$ cat src/rtl/mem_arbiter.sv
// Two-port (fetch / data) arbiter and sequencer in front of a single-port memory.
// Each grant runs IDLE -> ACCESS -> DONE: one mem_en_o pulse, then a one-cycle ack.
module mem_arbiter #(
   parameter int WORD_SIZE = 32,
   parameter int MEM_SIZE  = 1024
) (
   input  logic                 clk_i,
   input  logic                 rst_i,
   input  logic                 if_req_i,
   input  logic [WORD_SIZE-1:0] if_addr_i,
   output logic                 if_ack_o,
   output logic [WORD_SIZE-1:0] if_rdata_o,
   output logic                 if_err_o,
   input  logic                 d_req_i,
   input  logic                 d_we_i,
   input  logic [WORD_SIZE-1:0] d_addr_i,
   input  logic [WORD_SIZE-1:0] d_wdata_i,
   output logic                 d_ack_o,
   output logic [WORD_SIZE-1:0] d_rdata_o,
   output logic                 d_err_o,
   output logic                 mem_en_o,
   output logic                 mem_read_o,
   output logic                 mem_write_o,
   output logic [WORD_SIZE-1:0] mem_addr_base_o,
   output logic [WORD_SIZE-1:0] mem_addr_offset_o,
   output logic [WORD_SIZE-1:0] mem_wdata_o,
   input  logic [WORD_SIZE-1:0] mem_rdata_i,
   output logic                 busy_o,
   output logic                 grant_o
);

   typedef enum logic [1:0] {
      S_IDLE   = 2'd0,
      S_ACCESS = 2'd1,
      S_DONE   = 2'd2
   } state_t;

   state_t                 r_state;
   state_t                 w_next;
   logic                   r_last_grant;
   logic                   r_err;
   logic                   r_grant;
   logic                   r_read;
   logic                   r_write;
   logic [WORD_SIZE-1:0]   r_addr;
   logic [WORD_SIZE-1:0]   r_wdata;
   logic                   r_if_ack;
   logic                   r_if_err;
   logic [WORD_SIZE-1:0]   r_if_rdata;
   logic                   r_d_ack;
   logic                   r_d_err;
   logic [WORD_SIZE-1:0]   r_d_rdata;
   logic                   w_any_req;
   logic                   w_sel_data;
   logic [WORD_SIZE-1:0]   w_addr;
   logic [WORD_SIZE-1:0]   w_cap_data;

   // On a tie the data port wins only if fetch was served last.
   always_comb begin
      w_any_req  = if_req_i | d_req_i;
      w_sel_data = d_req_i & (~if_req_i | ~r_last_grant);
      w_addr     = w_sel_data ? d_addr_i : if_addr_i;
      w_cap_data = (r_err | r_write) ? '0 : mem_rdata_i;
   end

   always_comb begin
      w_next = r_state;
      case (r_state)
         S_IDLE:   if (w_any_req) w_next = S_ACCESS;
         S_ACCESS: w_next = S_DONE;
         S_DONE:   w_next = S_IDLE;
         default:  w_next = S_IDLE;
      endcase
   end

   always_ff @(posedge clk_i) begin
      if (rst_i) r_state <= S_IDLE;
      else       r_state <= w_next;
   end

   always_ff @(posedge clk_i) begin
      if (rst_i) begin
         r_last_grant <= 1'b1;
         r_err        <= 1'b0;
         r_grant      <= 1'b0;
         r_read       <= 1'b0;
         r_write      <= 1'b0;
         r_addr       <= '0;
         r_wdata      <= '0;
         r_if_ack     <= 1'b0;
         r_if_err     <= 1'b0;
         r_if_rdata   <= '0;
         r_d_ack      <= 1'b0;
         r_d_err      <= 1'b0;
         r_d_rdata    <= '0;
      end else begin
         case (r_state)
            S_IDLE: begin
               if (w_any_req) begin
                  r_grant      <= w_sel_data;
                  r_last_grant <= w_sel_data;
                  r_addr       <= w_addr;
                  r_read       <= w_sel_data ? ~d_we_i : 1'b1;
                  r_write      <= w_sel_data ? d_we_i : 1'b0;
                  r_wdata      <= w_sel_data ? d_wdata_i : '0;
                  r_err        <= (w_addr >= WORD_SIZE'(MEM_SIZE));
               end
            end
            // Result registers load on the edge ending ACCESS so they are valid in DONE.
            S_ACCESS: begin
               if (r_grant) begin
                  r_d_ack   <= 1'b1;
                  r_d_err   <= r_err;
                  r_d_rdata <= w_cap_data;
               end else begin
                  r_if_ack   <= 1'b1;
                  r_if_err   <= r_err;
                  r_if_rdata <= w_cap_data;
               end
            end
            S_DONE: begin
               r_if_ack   <= 1'b0;
               r_if_err   <= 1'b0;
               r_if_rdata <= '0;
               r_d_ack    <= 1'b0;
               r_d_err    <= 1'b0;
               r_d_rdata  <= '0;
               r_read     <= 1'b0;
               r_write    <= 1'b0;
               r_addr     <= '0;
               r_wdata    <= '0;
               r_err      <= 1'b0;
            end
            default: ;
         endcase
      end
   end

   assign mem_en_o          = (r_state == S_ACCESS) & ~r_err;
   assign mem_read_o        = r_read;
   assign mem_write_o       = r_write;
   assign mem_addr_base_o   = r_addr;
   assign mem_addr_offset_o = '0;
   assign mem_wdata_o       = r_wdata;
   assign busy_o            = (r_state != S_IDLE);
   assign grant_o           = r_grant;
   assign if_ack_o          = r_if_ack;
   assign if_err_o          = r_if_err;
   assign if_rdata_o        = r_if_rdata;
   assign d_ack_o           = r_d_ack;
   assign d_err_o           = r_d_err;
   assign d_rdata_o         = r_d_rdata;

endmodule

$ cat config.mk
export PLATFORM = asap7
export DESIGN_NAME = mem_arbiter
export DESIGN_NICKNAME = d
export VERILOG_FILES = /design/src/rtl/mem_arbiter.sv
export SDC_FILE = /design/constraint.sdc
export NUM_CORES = 1
export LEC_CHECK = 0
export BUFFER_PORTS_ARGS = -buffer_cell BUFx3_ASAP7_75t_R
export CORE_ASPECT_RATIO = 0.6
export CORE_MARGIN = 0.75
export CORE_UTILIZATION = 32
export CORNER = TC
export DETAILED_ROUTE_END_ITERATION = 8
export SETUP_SLACK_MARGIN = 5.0
export SYNTH_ARGS = -nofsm -noshare
export SYNTH_HDL_FRONTEND = slang
export SYNTH_SLANG_ARGS = --single-unit
$ cat constraint.sdc
# times in ps, capacitances in fF
create_clock -name clk_i -period 306 [get_ports clk_i]
set_clock_uncertainty 5 [all_clocks]
set_input_delay 30.6 -clock clk_i [delete_from_list [all_inputs] [get_ports clk_i]]
set_output_delay 30.6 -clock clk_i [all_outputs]
set_load 5 [all_outputs]
### Word level (Yosys, flattened, before mapping)

Index checks and enable logic that the tools add are counted.

* bits in registers: 139
* output and inout port bits: 169

* $lt $le $gt $ge: 1
* equality and inequality tests: 5
* muxes and demuxes: 29
* bitwise operators: 9
* reduce and logical (&&, ||, !) cells: 8

Operators with widths (number)
* case mux 32 bit (2 select lines): 4
* two-way mux 32 bit: 7
* >= comparator 32 x 11 -> 1 bit, second input constant: 1
* case mux 1 bit (2 select lines): 7
* two-way mux 1 bit: 9
* AND reduction 2 bit: 4
* inequality test 2 bit, second input constant: 3
* nonzero test 2 bit: 3
* inverter 1 bit: 4
* case mux 2 bit (2 select lines): 1
* bitwise OR 1 bit: 3
* AND 1 bit: 2
* == test 2 x 1 -> 1 bit, second input constant: 1
* == test 2 bit, second input constant: 1
* logical NOT 2 bit: 1
* two-way mux 2 bit: 1

### Depth between registers and ports, before layout

Gate-level depths: netlist of run 1.

* depth after elaboration: 7
* mapped depth: 7
* depth with buffers taken out: 5

### Worst setup path before layout of run 1

OpenSTA, ideal clock, no wires.

* kind: reg2reg
* from: register r_state[1]
* to: register r_addr[10] (netlist: mem_addr_base_o[10])
* setup time: 19.6 ps
* arrival: 208.6 ps
* data required time: 281.4 ps
* setup slack: 72.9 ps
* stages on the path, launching flop included: 6
* buffers on the path: 2
* clock period less this slack: 233.1 ps
* cell sequence: DFFHQNx1 -> AND2x2 -> AND3x1 -> BUFx2 -> BUFx2 -> AO22x2

* cells in the longest elaborated chain, start to end: 3

RTL lines
* start, declared: RTL line 38 `state_t r_state;`
* start signal, assigned: RTL line 78 `else r_state <= w_next;`
* == test 2 bit or logical NOT 2 bit (tied branches): RTL line 97 `case (r_state)`
* nonzero test 2 bit (no source line) or inequality test 2 bit (tied branches)
* AND reduction 2 bit (no source line)
* end signal, assigned: RTL line 102 `r_addr <= w_addr;`
* end, declared: RTL line 45 `logic [WORD_SIZE-1:0] r_addr;`

Several ways; a longest one is shown, not always the timed one.
A chain may end at the register's enable or synchronous reset.

### Worst setup path in the final report of run 1

* from: register r_state[1]
* to: register r_if_rdata[4] (netlist: if_rdata_o[4])

* cells in the longest elaborated chain, start to end: 3

RTL lines
* == test 2 x 1 -> 1 bit or == test 2 bit (tied branches): RTL line 97
* inequality test 2 bit (no source line) or nonzero test 2 bit (tied branches)
* AND reduction 2 bit (no source line)
* end signal, assigned: RTL line 118 `r_if_rdata <= w_cap_data;`
* end, declared: RTL line 49 `logic [WORD_SIZE-1:0] r_if_rdata;`

Several ways; a longest one is shown, not always the timed one.

==> results.toml, run 1 <==
[layout]
final_nets = 1375
drive_gt1_share_pct = 50.20
area_delta_synth_final_pct = 45.75
final_common_cell = "BUFx3"
final_core_util_pct = 47.38
num_antenna_cells = 0
layout_common_cells = "BUFx3, BUFx2, INVx1"

[route]
ant_nets = 0
wl_um = 2641
vias_per_cell = 6.184
vias = 8367
drt_iter0_drc = 142
wire_per_inst_um = 1.952
firstDrtPassIters = 4
drc = 0

[setup_path]
r2r-end = "if_rdata_o[4]$_SDFFE_PP0P_"
crit_type = "flop to flop"
crit_start = "r_state[1]$_SDFFE_PP0P_"
worstPathMaxFanout = 27
r2r_slack_ps = 18
required_ps = 370
reg2reg_depth = 5
cp-endpoint = "if_rdata_o[4]$_SDFFE_PP0P_"
critPathCaptureType = "flop"
start_kind = "flop"
cp_data_arrival_time_ps = 351
r2r-start = "r_state[1]$_SDFFE_PP0P_"

[global_route]
grt_pass1_wl_um = 4040
grtUsageTotal_pct = 9.021
grt_max_degree = 37
grt_pass1_vias = 7955
grt-ovfl-total = 0

[logic_synthesis]
synth_cells = 804
synthesis.area_um2 = 96.16
avgSynthCellArea_um2 = 0.1196
yosys_warnings = 1
ys_types = 31
yosysSeqAreaShare_pct = 42.15
synth.ff_latch_count = 139

[power_and_ir_drop]
internal_power_mw = 1.288
seq_power_share_pct = 34.3
vdd_drop_max_uv = 5085
switching_power_uw = 459.7
combPwrFrac_pct = 20.7
share_clk_of_total_power_pct = 45.0
p_leak_nw = 143.1
cellPowerDensity_mw_per_mm2 = 12470
p_sw_share_pct = 26.30

[job]
cap_violations = 0

[place]
finalWeightedCongestion = 0.5506
dp_hpwl_um = 1897
portBuffers = 269

[sta]
hold_violations = 0
rsz0062_at_grt = "no"
fmax_ghz = 3.477
setup_viol = 0
post-route-period-util_pct = 93.99
worstMarginPinSlew_ps = 125.2
finalSetupTns_ps = 0
finalCriticalPeriod_ps = 287.6
maxSlewHeadroom_pct = 60.87
drv_slew = 0

[run_status]
status = "complete, no violations"

[clock_network]
cts-root-buf = "BUFx8"
h-tree-depth = 4
clkTransAtPathRegs_ps = 12
cts_setup_buffers = 0
cts.sinks = 139
cts_tree = "done"
clk_latency_ps = 77
numCtsBuffers = 17
clk_path_buf_depth = 2

[floorplan]
coreArea_um2 = 295.8
dieArea_um2 = 356.4
start_util_pct = 32.51
rows = 49
die_x_um = 23.88
num_io_pins = 302
die_h_um = 14.93

[hold_path]
hold_class = "primary input to flop"
## metrics by stage
step	cell area, µm²	setup WS (ps)	hold slack [ps]	instances	power [mW]
after floorplan	97.51	72.86	36.01	835	0.8396
after global placement	118.7	31.68	52.41	1137	0.9318
after detailed placement	118.7	29.35	52.78	1137	0.9317
after CTS	139.7	25.14	0.04508	1347	1.759
after global routing	140.1	8.863	0.03203	1353	1.795
final	140.1	18.38	3.706	1353	1.748
## worst min path at each step
| stage | start | end | slack [ps] | cells past startpoint |
|---|---|---|---|---|
| 6_report | d_wdata_i[3] | mem_wdata_o[3]$_SDFFE_PP0P_ | 4 | 4 |
| 5_1_grt | d_wdata_i[15] | mem_wdata_o[15]$_SDFFE_PP0P_ | 0.03 | 4 |
| 4_1_cts | d_wdata_i[31] | mem_wdata_o[31]$_SDFFE_PP0P_ | 0.05 | 4 |
| 3_5_place_dp | mem_rdata_i[2] | if_rdata_o[2]$_SDFFE_PP0P_ | 53 | 2 |
| 3_3_place_gp | mem_rdata_i[20] | if_rdata_o[20]$_SDFFE_PP0P_ | 52 | 2 |
| 2_1_floorplan | mem_rdata_i[0] | if_rdata_o[0]$_SDFFE_PP0P_ | 36 | 1 |
## layer usage
metal | share of wire (%) | wire length, µm | global-route usage, % | vias up
M3 | 40 | 1064 | 14.96 | 559
M1 | - | - | - | 3391
M2 | 43 | 1131 | 21.53 | 4212
M4 | 12 | 305 | 5.011 | 203
M6 | 0 | 0 | 0 | 0
M5 | 5.3 | 139 | 3.219 | 2
M7 | 0 | 0 | 0 | -
## cell usage after synthesis
cell | number | area share [%]
OA31x2 | 1 | 0.23
AND2x4 | 1 | 0.15
BUFx6f | 6 | 0.91
BUFx4f | 2 | 0.24
OR5x1 | 4 | 0.49
BUFx2 | 63 | 4.8
BUFx12f | 2 | 0.55
AND2x2 | 61 | 5.5
AOI21x1 | 43 | 5.2
OA21x2 | 9 | 0.96
AO22x2 | 21 | 3.2
AO32x1 | 28 | 3.4
TIELOx1 | 1 | 0.045
INVx2 | 5 | 0.30
AO211x2 | 4 | 0.97
OR4x1 | 3 | 0.32
NOR2x1 | 44 | 4.0
AO22x1 | 2 | 0.27
NAND2x1 | 23 | 2.1
NOR2x2 | 2 | 0.30
OR3x2 | 1 | 0.11
INVx1 | 167 | 7.6
AND3x4 | 1 | 0.21
AND3x1 | 4 | 0.36
BUFx3 | 8 | 0.73
DFFHQNx1 | 139 | 42
OA211x2 | 12 | 1.5
AO21x1 | 74 | 6.7
AO221x1 | 1 | 0.15
OR3x1 | 61 | 5.5
OR2x2 | 11 | 1.0
## kinds of logic after synthesis
group	after synthesis	share of synthesized area, %
buf+inv	253	15.10
simple gates	216	20.14
compound gates	195	22.56
flops	139	42.15
other cells	1	0.04549
## worst max-delay path: stages (launching register included)
cell      delay, ps
DFFHQNx1         70
INVx2            22
AND2x2           52
NOR2x2           34
AND2x4           41
AO32x1           43
## timing repair
action,4_1_cts,5_1_grt
hold buffers,178,6
hold endpoints to repair,130,6
resized for setup,0,0
## state kept, by name (all words and copies together), names as in the netlist
| name | cells |
|---|---|
| d_ack_o | 1 |
| mem_read_o | 1 |
| d_rdata_o | 32 |
| mem_wdata_o | 32 |
| mem_write_o | 1 |
| if_err_o | 1 |
| grant_o | 1 |
| r_last_grant | 1 |
| if_rdata_o | 32 |
| if_ack_o | 1 |
| r_err | 1 |
| r_state | 2 |
| d_err_o | 1 |
| mem_addr_base_o | 32 |
## power by group through the flow
stage          Clock (mW)  Combinational, mW  Sequential (mW)
6_report            0.786              0.361            0.600
5_1_grt             0.816              0.378            0.601
4_1_cts             0.797              0.361            0.600
3_5_place_dp            0              0.317            0.614
3_3_place_gp            0              0.318            0.614
2_1_floorplan           0              0.227            0.612
## layout make-up
| type | count | area, µm² |
|---|---|---|
| Clock buffer | 28 | 7.713 |
| Clock inverter | 4 | 0.3499 |
| Fill cell | 1516 | 155.6 |
| Inverter | 172 | 7.596 |
| Multi-Input combinational cell | 411 | 41.06 |
| Sequential cell | 139 | 40.53 |
| Tap cell | 98 | 2.858 |
| Tie cell | 32 | 1.400 |
| Timing Repair Buffer | 469 | 38.64 |
Power figures use the tool's default switching activity.
==> run 2, diff against run 1 <==
SETUP_SLACK_MARGIN = 30.0   (was 5.0)
==> results.toml, run 2 (synthesized netlist as in run 1, its figures left out) <==
[sta]
post-route-period-util_pct = 88.04
maxSlewHeadroom_pct = 60.62
hold_violations = 0
finalCriticalPeriod_ps = 269.4
drv_slew = 0
rsz0062_at_grt = "yes"
worstMarginPinSlew_ps = 126.0
finalSetupTns_ps = 0
setup_viol = 0
holdWs_ps = 3.656
fmax_ghz = 3.712

[power_and_ir_drop]
vdd_drop_max_uv = 5078
combPwrFrac_pct = 20.8
seq_power_share_pct = 34.3
p_sw_share_pct = 26.26
p_leak_nw = 143.5
cellPowerDensity_mw_per_mm2 = 12460
switching_power_uw = 459.3
fin_total_pwr_mw = 1.749
share_clk_of_total_power_pct = 44.9
internal_power_mw = 1.290

[setup_path]
worstPathMaxFanout = 6
reg2reg_depth = 5
crit_type = "flop to output port"
r2r-start = "r_state[1]$_SDFFE_PP0P_"
r2r-end = "if_rdata_o[4]$_SDFFE_PP0P_"
start_kind = "flop"
cp-endpoint = "mem_en_o"
r2r_slack_ps = 44
cp_data_arrival_time_ps = 234
critPathCaptureType = "output port"
required_ps = 270
crit_start = "r_state[0]$_SDFFE_PP0P_"

[layout]
drive_gt1_share_pct = 50.36
fin_cells = 1355
final_common_cell = "BUFx3"
area_delta_synth_final_pct = 46.00
num_antenna_cells = 0
layout_common_cells = "BUFx3, BUFx2, INVx1"
final_nets = 1377

[clock_network]
cts-root-buf = "BUFx8"
clk_latency_ps = 78
numCtsBuffers = 17
clkTransAtPathRegs_ps = 12
cts_tree = "done"
h-tree-depth = 4
cts.sinks = 139
clk_path_buf_depth = 2

[place]
portBuffers = 269
finalWeightedCongestion = 0.5506
place_inst = 1137
dp_hpwl_um = 1897

[route]
vias_per_cell = 6.198
wl_um = 2643
drt_iter0_drc = 114
firstDrtPassIters = 4
wire_per_inst_um = 1.951
drc = 0
ant_nets = 0
vias = 8398

[floorplan]
dieArea_um2 = 356.4
num_io_pins = 302
die_x_um = 23.88
rows = 49
start_util_pct = 32.51
die_h_um = 14.93
coreArea_um2 = 295.8

[hold_path]
hold_class = "primary input to flop"

[job]
cap_violations = 0

[global_route]
grt_pass1_vias = 7938
grt-ovfl-total = 0
grt_max_degree = 37
grt_pass1_wl_um = 4036
grtUsageTotal_pct = 9.011

[run_status]
status = "complete, no violations"
[run 2: changes by cell type in the layout (fill, tap and decap cells not counted)]
cell / delta
DFFHQNx1: -1
AND2x2: -1
AND2x4: +1
DFFHQNx2: +1
BUFx3: +2
[run 2: worst min-delay path by stage]
stage,start,endpoint,slack (ps),cells after the start
floorplan,mem_rdata_i[0],if_rdata_o[0]$_SDFFE_PP0P_,36,1
global placement,mem_rdata_i[20],if_rdata_o[20]$_SDFFE_PP0P_,52,2
CTS,d_wdata_i[31],mem_wdata_o[31]$_SDFFE_PP0P_,0.05,4
finish,d_wdata_i[9],mem_wdata_o[9]$_SDFFE_PP0P_,4,4
detailed placement,mem_rdata_i[2],if_rdata_o[2]$_SDFFE_PP0P_,53,2
global route,d_wdata_i[15],mem_wdata_o[15]$_SDFFE_PP0P_,0.03,4
[run 2: power groups by stage]
stage	Sequential, mW	Combinational (mW)	Clock [mW]
after floorplan	0.612	0.227	0
after global placement	0.614	0.318	0
after detailed placement	0.614	0.317	0
after CTS	0.600	0.362	0.797
after global routing	0.601	0.380	0.816
final	0.600	0.363	0.786
[run 2: area by class of cell]
type / instances / area [µm²]
Clock buffer: 28 / 7.713
Inverter: 172 / 7.596
Tie cell: 32 / 1.400
Clock inverter: 4 / 0.3499
Multi-Input combinational cell: 411 / 41.12
Timing Repair Buffer: 471 / 38.81
Tap cell: 98 / 2.858
Sequential cell: 139 / 40.55
Fill cell: 1522 / 155.4
[run 2: stage by stage]
step           worst slack (ps)  area [µm²]  util, %
3_3_place_gp              31.68       118.7    40.12
3_5_place_dp              29.35       118.7    40.12
6_report                  36.59       140.4    47.47
2_1_floorplan             72.86       97.51        -
4_1_cts                   30.55       139.8    47.25
5_1_grt                   24.11       140.4    47.47
[run 2: metal layers]
metal	wire length, µm	GRT usage, %	vias to the layer above
M7	0	0	-
M6	0	0	0
M5	139	3.219	2
M4	308	5.011	207
M3	1069	14.93	563
M2	1126	21.51	4231
M1	-	-	3395
[run 2: what timing repair did]
action / in CTS / in global routing
endpoints found under the hold margin: 130 / 6
resized for setup: 1 / 1
setup buffers: 0 / 2
hold buffers: 178 / 6
setup endpoints to repair: 26 / 35
pin swaps: 0 / 2
[run 2: worst max-delay path: stages (launching register included)]
cell	delay, ps
DFFHQNx2	71
INVx1	29
AND3x1	30
BUFx3	25
==> run 3, diff against run 2 <==
clock period = 304 ps   (was 306 ps; I/O delays follow)
==> results.toml, run 3 (synthesized netlist as in run 1, its figures left out) <==
[power_and_ir_drop]
vdd_drop_max_uv = 4344
p_leak_nw = 147.6
fin_total_pwr_mw = 1.793
cellPowerDensity_mw_per_mm2 = 12480

[global_route]
grt_max_degree = 39
grt-ovfl-total = 0
grt_pass1_vias = 8323
grt_pass1_wl_um = 4100
grtUsageTotal_pct = 9.133

[clock_network]
clk_latency_ps = 77
h-tree-depth = 4
clkTransAtPathRegs_ps = 12
cts_tree = "done"
cts-root-buf = "BUFx8"
clk_path_buf_depth = 2
cts.sinks = 139
numCtsBuffers = 17

[hold_path]
holdPathStages = 4
whs_endpoint = "mem_addr_base_o[30]$_SDFFE_PP0P_"
hold_class = "primary input to flop"
worst_hold_startpoint = "if_addr_i[30]"

[route]
drt_iter0_drc = 127
ant_nets = 0
wl_um = 2645
wire_per_inst_um = 1.903
drc = 0
vias_per_cell = 6.212
firstDrtPassIters = 4
vias = 8635

[place]
place_area_um2 = 119.0
finalWeightedCongestion = 0.5428
portBuffers = 269
dp_hpwl_um = 1913

[layout]
layout_common_cells = "BUFx3, BUFx2, INVx1"
multi_input_area_um2 = 41.19
final_nets = 1412
area_delta_synth_final_pct = 49.42
ff_latch_area_um2 = 40.53
drive_gt1_share_pct = 51.78
final_common_cell = "BUFx3"
fillCellCount = 1531
num_antenna_cells = 0
final_area_um2 = 143.7

[setup_path]
reg2reg_depth = 8
r2r-end = "mem_addr_base_o[4]$_SDFFE_PP0P_"
required_ps = 363
r2r-start = "r_last_grant$_SDFFE_PP1P_"
start_kind = "flop"
r2r_slack_ps = 40
critPathCaptureType = "flop"
cp_data_arrival_time_ps = 323
crit_type = "flop to flop"
worstPathMaxFanout = 36

[floorplan]
dieArea_um2 = 356.4
num_io_pins = 302
rows = 49
die_h_um = 14.93
die_x_um = 23.88
coreArea_um2 = 295.8
start_util_pct = 32.51

[sta]
setup_viol = 0
rsz0062_at_grt = "no"
post-route-period-util_pct = 86.83
fmax_ghz = 3.788
finalSetupTns_ps = 0
finalCriticalPeriod_ps = 264.0
drv_slew = 0
hold_violations = 0
worstMarginPinSlew_ps = 148.6
maxSlewHeadroom_pct = 53.57

[job]
cap_violations = 0

[run_status]
status = "complete, no violations"
## run 3: cell count changes in the layout (fill, tap and decap cells not counted), sizes merged
cell  change
BUF      +35
## run 3: worst max-delay path, cell delays in order (launching register included)
cell	delay, ps
DFFHQNx1	60
INVx2	21
AO21x1	23
BUFx6f	31
NAND2x1	15
AO21x1	24
BUFx2	21
AOI21x1	11
BUFx2	21
## run 3: where the power goes
part | total, mW | internal (mW) | switching (mW)
registers | 0.604 | 0.590 | 0.0141
clock network | 0.812 | 0.558 | 0.254
logic | 0.378 | 0.179 | 0.199
## run 3: worst max path at each step
stage	to	slack, ps	depth (start not counted)	startpoint
finish	mem_addr_base_o[4]$_SDFFE_PP0P_	40	8	r_last_grant$_SDFFE_PP1P_
global route	busy_o	34	3	r_state[0]$_SDFFE_PP0P_
CTS	r_err$_SDFFE_PP0P_	31	5	r_state[1]$_SDFFE_PP0P_
detailed placement	if_rdata_o[2]$_SDFFE_PP0P_	28	5	r_state[1]$_SDFFE_PP0P_
global placement	if_rdata_o[7]$_SDFFE_PP0P_	32	5	r_state[1]$_SDFFE_PP0P_
floorplan	mem_addr_base_o[10]$_SDFFE_PP0P_	71	5	r_state[1]$_SDFFE_PP0P_
## run 3: final cells by class
cell class,instances,share of cell area (%)
timing repair buffer,506,29.10
multi-input combinational,411,28.67
sequential,139,28.21
clock buffer,28,5.531
inverter,172,5.297
tap,98,1.989
tie,32,0.9742
clock inverter,4,0.2233
## run 3: per-stage QoR
stage	std cells	utilization [%]	worst slack, ps	hold WS, ps
after floorplan	835	-	70.86	35.81
after global routing	1390	48.58	33.78	0.06229
after global placement	1135	40.22	31.61	52.23
after CTS	1386	48.44	31.24	0.04394
after detailed placement	1135	40.22	27.94	52.52
final	1390	48.58	40.03	4.106
## run 3: timing repair
| item | 4_1_cts | 5_1_grt |
|---|---|---|
| endpoints found under the setup margin | 32 | 52 |
| hold endpoints to repair | 131 | 1 |
| pin swaps | 0 | 1 |
| setup buffers | 0 | 3 |
| hold buffers | 219 | 1 |
| resized for setup | 2 | 2 |
## run 3: routing by layer
layer  global-route usage, %  wire length (µm)  vias up
M1                         -                 -     3465
M2                     21.13              1105     4378
M3                     15.52              1074      585
M4                     4.813               308      207
M5                     3.759               157        0
M6                         0                 0        0
M7                         0                 0        -
